===== src/rtl/acc_writeback_if.sv =====
// acc_writeback_if: SRAM write port (valid/ready) between the drain unit and the SRAM.
interface acc_writeback_if #(
    parameter int ADDR_WIDTH      = 10,
    parameter int SRAM_DATA_WIDTH = 64
);
    logic                       sram_wen;
    logic [ADDR_WIDTH-1:0]      sram_waddr;
    logic [SRAM_DATA_WIDTH-1:0] sram_wdata;
    logic                       sram_wready;

    modport master (
        output sram_wen,
        output sram_waddr,
        output sram_wdata,
        input  sram_wready
    );

    modport slave (
        input  sram_wen,
        input  sram_waddr,
        input  sram_wdata,
        output sram_wready
    );
endinterface


===== src/rtl/acc_writeback.sv =====
// acc_writeback: snapshots the MAC accumulator bus and bursts it into SRAM.
// Define ACC_WB_REQUANT_EN for the int8 round/shift/saturate packing path.
module acc_writeback #(
    parameter int ARRAY_SIZE      = 8,
    parameter int OUTCOME_WIDTH   = 32,
    parameter int SRAM_DATA_WIDTH = 64,
    parameter int ADDR_WIDTH      = 10
) (
    input  logic                                clk,
    input  logic                                rst,
    input  logic                                wb_start,
    input  logic [ADDR_WIDTH-1:0]               base_addr,
    input  logic [4:0]                          shift,
    input  logic [ARRAY_SIZE*OUTCOME_WIDTH-1:0] mul_outcome,
    output logic                                busy,
    output logic                                done,
    acc_writeback_if.master                     wr
);

`ifdef ACC_WB_REQUANT_EN
    localparam int LANE_W = 8;
`else
    localparam int LANE_W = OUTCOME_WIDTH;
`endif
    localparam int SNAP_W = ARRAY_SIZE * LANE_W;
    localparam int NW     = SNAP_W / SRAM_DATA_WIDTH;
    localparam int IDX_W  = (NW > 1) ? $clog2(NW) : 1;
    localparam logic [IDX_W-1:0] LAST = IDX_W'(NW - 1);

    typedef enum logic [1:0] {
        S_IDLE,
        S_WRITE,
        S_DONE
    } state_e;

    state_e                     state_q, state_d;
    logic [IDX_W-1:0]           idx_q, idx_d;
    logic [SNAP_W-1:0]          snap_q, snap_d;
    logic                       wen_q, wen_d;
    logic [ADDR_WIDTH-1:0]      waddr_q, waddr_d;
    logic [SRAM_DATA_WIDTH-1:0] wdata_q, wdata_d;
    logic                       busy_q, busy_d;
    logic                       done_q, done_d;
    logic [SNAP_W-1:0]          proc;

`ifdef ACC_WB_REQUANT_EN
    localparam int W = OUTCOME_WIDTH + 1;
    localparam logic signed [W-1:0] QMAX = W'(127);
    localparam logic signed [W-1:0] QMIN = -W'(128);

    logic signed [W-1:0] lane, rnd, shf;

    // One extra bit keeps the rounding add from wrapping at the lane maximum.
    always_comb begin
        proc = '0;
        lane = '0;
        rnd  = '0;
        shf  = '0;
        for (int i = 0; i < ARRAY_SIZE; i++) begin
            lane = $signed({mul_outcome[(ARRAY_SIZE-i)*OUTCOME_WIDTH-1],
                            mul_outcome[(ARRAY_SIZE-i)*OUTCOME_WIDTH-1 -: OUTCOME_WIDTH]});
            rnd  = (shift != 5'd0) ? $signed(W'(1) << (shift - 5'd1)) : '0;
            shf  = (lane + rnd) >>> shift;
            if (shf > QMAX)
                proc[(ARRAY_SIZE-i)*8-1 -: 8] = 8'h7f;
            else if (shf < QMIN)
                proc[(ARRAY_SIZE-i)*8-1 -: 8] = 8'h80;
            else
                proc[(ARRAY_SIZE-i)*8-1 -: 8] = shf[7:0];
        end
    end
`else
    logic unused_shift;
    assign unused_shift = ^shift;
    assign proc = mul_outcome;
`endif

    function automatic logic [SRAM_DATA_WIDTH-1:0] word_of(
        input logic [SNAP_W-1:0] s,
        input logic [IDX_W-1:0]  k
    );
        return SRAM_DATA_WIDTH'(s >> ((NW - 1 - int'(k)) * SRAM_DATA_WIDTH));
    endfunction

    always_ff @(posedge clk or posedge rst) begin
        if (rst) begin
            state_q <= S_IDLE;
            idx_q   <= '0;
            snap_q  <= '0;
            wen_q   <= 1'b0;
            waddr_q <= '0;
            wdata_q <= '0;
            busy_q  <= 1'b0;
            done_q  <= 1'b0;
        end else begin
            state_q <= state_d;
            idx_q   <= idx_d;
            snap_q  <= snap_d;
            wen_q   <= wen_d;
            waddr_q <= waddr_d;
            wdata_q <= wdata_d;
            busy_q  <= busy_d;
            done_q  <= done_d;
        end
    end

    always_comb begin
        state_d = state_q;
        idx_d   = idx_q;
        snap_d  = snap_q;
        wen_d   = wen_q;
        waddr_d = waddr_q;
        wdata_d = wdata_q;
        busy_d  = busy_q;
        done_d  = 1'b0;
        case (state_q)
            S_IDLE: begin
                if (wb_start) begin
                    snap_d  = proc;
                    idx_d   = '0;
                    wen_d   = 1'b1;
                    waddr_d = base_addr;
                    wdata_d = word_of(proc, '0);
                    busy_d  = 1'b1;
                    state_d = S_WRITE;
                end
            end
            S_WRITE: begin
                if (wen_q && wr.sram_wready) begin
                    if (idx_q == LAST) begin
                        wen_d   = 1'b0;
                        done_d  = 1'b1;
                        state_d = S_DONE;
                    end else begin
                        idx_d   = idx_q + IDX_W'(1);
                        waddr_d = waddr_q + ADDR_WIDTH'(1);
                        wdata_d = word_of(snap_q, idx_q + IDX_W'(1));
                    end
                end
            end
            S_DONE: begin
                busy_d  = 1'b0;
                state_d = S_IDLE;
            end
            default: state_d = S_IDLE;
        endcase
    end

    assign wr.sram_wen   = wen_q;
    assign wr.sram_waddr = waddr_q;
    assign wr.sram_wdata = wdata_q;
    assign busy          = busy_q;
    assign done          = done_q;

endmodule


===== src/flat_wrapper.sv =====
// flat-port wrapper written by rule: the top's interface ports become plain ports
module acc_writeback_flat 
#(
    parameter int ARRAY_SIZE      = 8,
    parameter int OUTCOME_WIDTH   = 32,
    parameter int SRAM_DATA_WIDTH = 64,
    parameter int ADDR_WIDTH      = 10
)
  (clk, rst, wb_start, base_addr, shift, mul_outcome, busy, done, wr_sram_wen, wr_sram_waddr, wr_sram_wdata, wr_sram_wready);
  acc_writeback_if #(.ADDR_WIDTH(ADDR_WIDTH), .SRAM_DATA_WIDTH(SRAM_DATA_WIDTH)) wr_i ();
  input  logic clk;
  input  logic rst;
  input  logic wb_start;
  input  logic [ADDR_WIDTH-1:0] base_addr;
  input  logic [4:0] shift;
  input  logic [ARRAY_SIZE*OUTCOME_WIDTH-1:0] mul_outcome;
  output logic busy;
  output logic done;
  output wire logic [$bits(wr_i.sram_wen)-1:0] wr_sram_wen;
  output wire logic [$bits(wr_i.sram_waddr)-1:0] wr_sram_waddr;
  output wire logic [$bits(wr_i.sram_wdata)-1:0] wr_sram_wdata;
  input wire logic [$bits(wr_i.sram_wready)-1:0] wr_sram_wready;
  assign wr_sram_wen = wr_i.sram_wen;
  assign wr_sram_waddr = wr_i.sram_waddr;
  assign wr_sram_wdata = wr_i.sram_wdata;
  assign wr_i.sram_wready = wr_sram_wready;
  acc_writeback #(.ARRAY_SIZE(ARRAY_SIZE), .OUTCOME_WIDTH(OUTCOME_WIDTH), .SRAM_DATA_WIDTH(SRAM_DATA_WIDTH), .ADDR_WIDTH(ADDR_WIDTH)) u_core (.clk(clk), .rst(rst), .wb_start(wb_start), .base_addr(base_addr), .shift(shift), .mul_outcome(mul_outcome), .busy(busy), .done(done), .wr(wr_i));
endmodule

===== config.mk =====
export PLATFORM = asap7
export DESIGN_NAME = acc_writeback_flat
export DESIGN_NICKNAME = d
export VERILOG_FILES = /design/src/rtl/acc_writeback_if.sv /design/src/rtl/acc_writeback.sv /design/src/flat_wrapper.sv
export SDC_FILE = /design/constraint.sdc
export NUM_CORES = 1
export LEC_CHECK = 0
export ABC_AREA = 1
export BUFFER_PORTS_ARGS = -buffer_cell BUFx2_ASAP7_75t_R
export CORE_MARGIN = 1
export CORE_UTILIZATION = 35
export CORNER = BC
export CTS_CLUSTER_DIAMETER = 5
export CTS_CLUSTER_SIZE = 28
export DETAILED_ROUTE_END_ITERATION = 10
export SLEW_MARGIN = 20
export SYNTH_ARGS = -nofsm -noshare
export SYNTH_HDL_FRONTEND = slang
export SYNTH_SLANG_ARGS = --single-unit

===== constraint.sdc =====
# times in ps, capacitances in fF
create_clock -name clk -period 1525 [get_ports clk]
set_clock_uncertainty 15 [all_clocks]
set_input_delay 305 -clock clk [delete_from_list [all_inputs] [get_ports clk]]
set_output_delay 305 -clock clk [all_outputs]
set_load 1 [all_outputs]

==> impl_results.md <==
* Die X at 28.6 um
* H-tree depth at 3
* Setup tns final at 0 ps
* MaxCap Viol Count at 0
* Initial Util at 0.352
* Power density cells at 7600 mW/mm^2
* Total GRT Usage at 0.0921
* CP max-delay cell: OAI21x1
* M2 wire length at 2.47 mm
* Final hold vios at 0
* Tmin final at ~670 ps
* LEAKAGE at 0.149 uW
* CP Launch Type: primary input
* Area Overhead vs Synth at 28.4%
* CTS tree: done
* Post-synth top area share at 0.516
* Yosys warns at 1
* DRC Markers at 0
* Critical path buffers and inverters at 3
* Ports at approximately 350
* Worst R2R Start: u_core.idx_q[0]
* Grt ovf at 0
* Final setup violation count at 0
* # resized after CTS at 0
* Synth area leader: DFFASRHQNx1
* Run status: completed
* Share of cells above drive strength 1 at 0.268
* Synth Flop Type: DFFASRHQNx1
* Post-synth ARST share at 1.00
* Initial drt markers at 332
* CTS buffer count at 67
* Synth Area per Inst at around 0.15 sq um
* CTS max path bufs at 3
* Hold-fix buffers, CTS at 0
* R2R depth at 6
* Critical path class: primary input to register
* RSZ-0062 raised after global routing: no
* Antenna cells at 0
* DIE AREA at around 820 sq um
* Type of the worst min-delay path: register to register
* Register-to-register setup slack at between 900 and 1000 ps
* Number of distinct library cells after synthesis at 21
* Slew margin rel. at 0.253
* Crit path cell chain: BUFx2 -> NAND3x2 -> OAI21x1 -> BUFx3 -> BUFx6f -> OAI22x1
* WP data required at between 1500 and 2000 ps
* Xor/xnor share of the synthesized area at 0.000647
* Reg2reg end: u_core.wr.sram_wdata[37]
* Main combinational cell family by area after synthesis: compound AO/OA/AOI/OAI gates
* Final weighted congestion in routability-driven placement at 0.548
* Clk root buf: BUFx8
* Worst Hold End: u_core.wr.sram_wdata[36]
* DR WL/cell at about 2.5 um
* Number of port buffers at between 300 and 400
* Clk slew on worst S/H paths at 7 ps
* Pin count of the biggest net entering global routing at 148
* Area share of fa/ha/maj cells after synthesis at 0
* WL final at between 6 and 7 mm
* Net total in the final layout at between 2000 and 3000
* Vias per cell at slightly below 7
* Sequential share of the synthesized area at 0.516
* M4 wire length at about 670 um
* Yosys reg bits at ~340
* # rows at a little under 100
* Top post-synthesis cells by count: DFFASRHQNx1, AO21x1, NOR2x1, INVx1, AND2x2
* Die height at 28.6 um
* Hold_sp: u_core.wr.sram_wdata[36]
* Min-Delay Path Depth at 1
* Synth area leaders: DFFASRHQNx1, AO21x1, OAI22x1
* Postcts setup bufs at 0
* Post-route insts no fill at 2600
* Fin crit share at 0.437
* Via count at about 18000
* DR pass1 iterations at 4
* M3 wire len at slightly below 3 mm
* Compound-Gate Fraction of Synth Area at 0.266
* Post-route ant nets at 0
* Core Footprint at approximately 700 sq um
* Simple-gate share of the synthesized area at 0.152
* Worst-skew pair later-pin latency at 73 ps
* DP Wirelength at 4.08 mm
* Vias in the first global route at around 17000
* # clock sinks at approximately 340
* Gate Count Post-Synth at ~1700
* Max Fclk at about 1.5 GHz
* Largest stage delay, worst path at around 96 ps
* Critical Path Fanout Max at 46
* WP data arrival at 699 ps
* Slew Limit Fails at 0
* Peak supply drop at between 2000 and 2500 uV
* Crit path max-delay family: buffers and inverters
* Placed cells at 2476
* Crit. End Element: register
* Worst Tran Pin Value at roughly 240 ps
* First-pass GRT wire length at 9.62 mm
* Most frequent cell after synthesis: DFFASRHQNx1
* Mapped Area at 248 sq um
-- worst reg2reg max path: stages, from the launching register on --
cell         delay, ps
DFFASRHQNx1        122
NOR2x2              94
OAI21x1            137
BUFx3               74
BUFx6f              61
OAI21x1             75
OAI22x1             13
-- where the power goes --
part	internal, uW	total, uW	leakage (uW)	switching [uW]
Combinational	472	1020	0.0823	547
Sequential	577	705	0.0387	128
Clock	489	696	0.0279	207
Total	1540	2420	0.149	882
-- cell type report --
class	instances	area (sq um)
fill	3507	385
sequential	337	128
multi-input combinational	1043	104
timing repair buffer	367	28.3
clock buffer	98	26.2
tie	337	14.7
tap	246	7.17
inverter	150	6.66
clock inverter	22	3.40
-- registers in the layout (all words and copies together) (netlist names) --
register,flops
u_core.busy,1
u_core.done,1
u_core.idx_q,2
u_core.snap_q,256
u_core.state_q,2
u_core.wr.sram_waddr,10
u_core.wr.sram_wdata,64
u_core.wr.sram_wen,1
-- metrics by stage --
step | hold slack (ps) | utilization | setup WS (ps) | total power [uW] | cell area, sq um
finish | 24.6 | 0.453 | 859 | 2420 | 318
global route | 24.8 | 0.453 | 863 | 2500 | 318
floorplan | 22.9 | - | 560 | 1560 | 262
global placement | 24.1 | 0.409 | 833 | 1710 | 287
detailed placement | 23.7 | 0.409 | 824 | 1720 | 287
CTS | 24.2 | 0.451 | 902 | 2420 | 317
-- metal layers --
metal	vias up	share of wire	global-route usage
M2	10100	0.39	0.216
M1	6447	-	-
M4	273	0.10	0.0330
M6	0	0	0
M5	0	0.047	0.0306
M3	1114	0.46	0.175
M7	-	0	0
-- placed cells by master, fill, tap and decap left out, types with 2 or more instances in the layout --
cell type    instances
BUFx8               21
BUFx2              350
AOI21x1             74
BUFx3               11
OA21x2               2
NOR2x2               2
NOR2x1             210
BUFx16f             63
INVx5                6
DFFASRHQNx1        337
OAI21x1             79
AND2x2             135
NAND2x1             75
AO21x1             329
INVx3                6
INVx1              148
CKINVDCx12           3
BUFx12              14
BUFx6f               6
INVx4                6
OAI22x1            129
TIEHIx1            337
NAND3x1              2
-- how the worst max path moves through the flow --
stage	slack, ps	start	depth (start not counted)	end
2_1_floorplan	560	rst	1	u_core.busy
3_5_place_dp	824	wb_start	6	u_core.wr.sram_wdata[35]
4_1_cts	902	wb_start	6	u_core.wr.sram_wdata[37]
5_1_grt	863	wb_start	6	u_core.wr.sram_wdata[37]
3_3_place_gp	833	wb_start	6	u_core.wr.sram_wdata[38]
6_report	859	wb_start	6	u_core.wr.sram_wdata[37]
-- cell families after synthesis --
kind of cell    Yosys count
compound gates          614
xor+xnor                  1
buf+inv                 274
flops                   337
other cells               1
simple gates            428
Note: power is estimated with default switching activity, not from simulation.
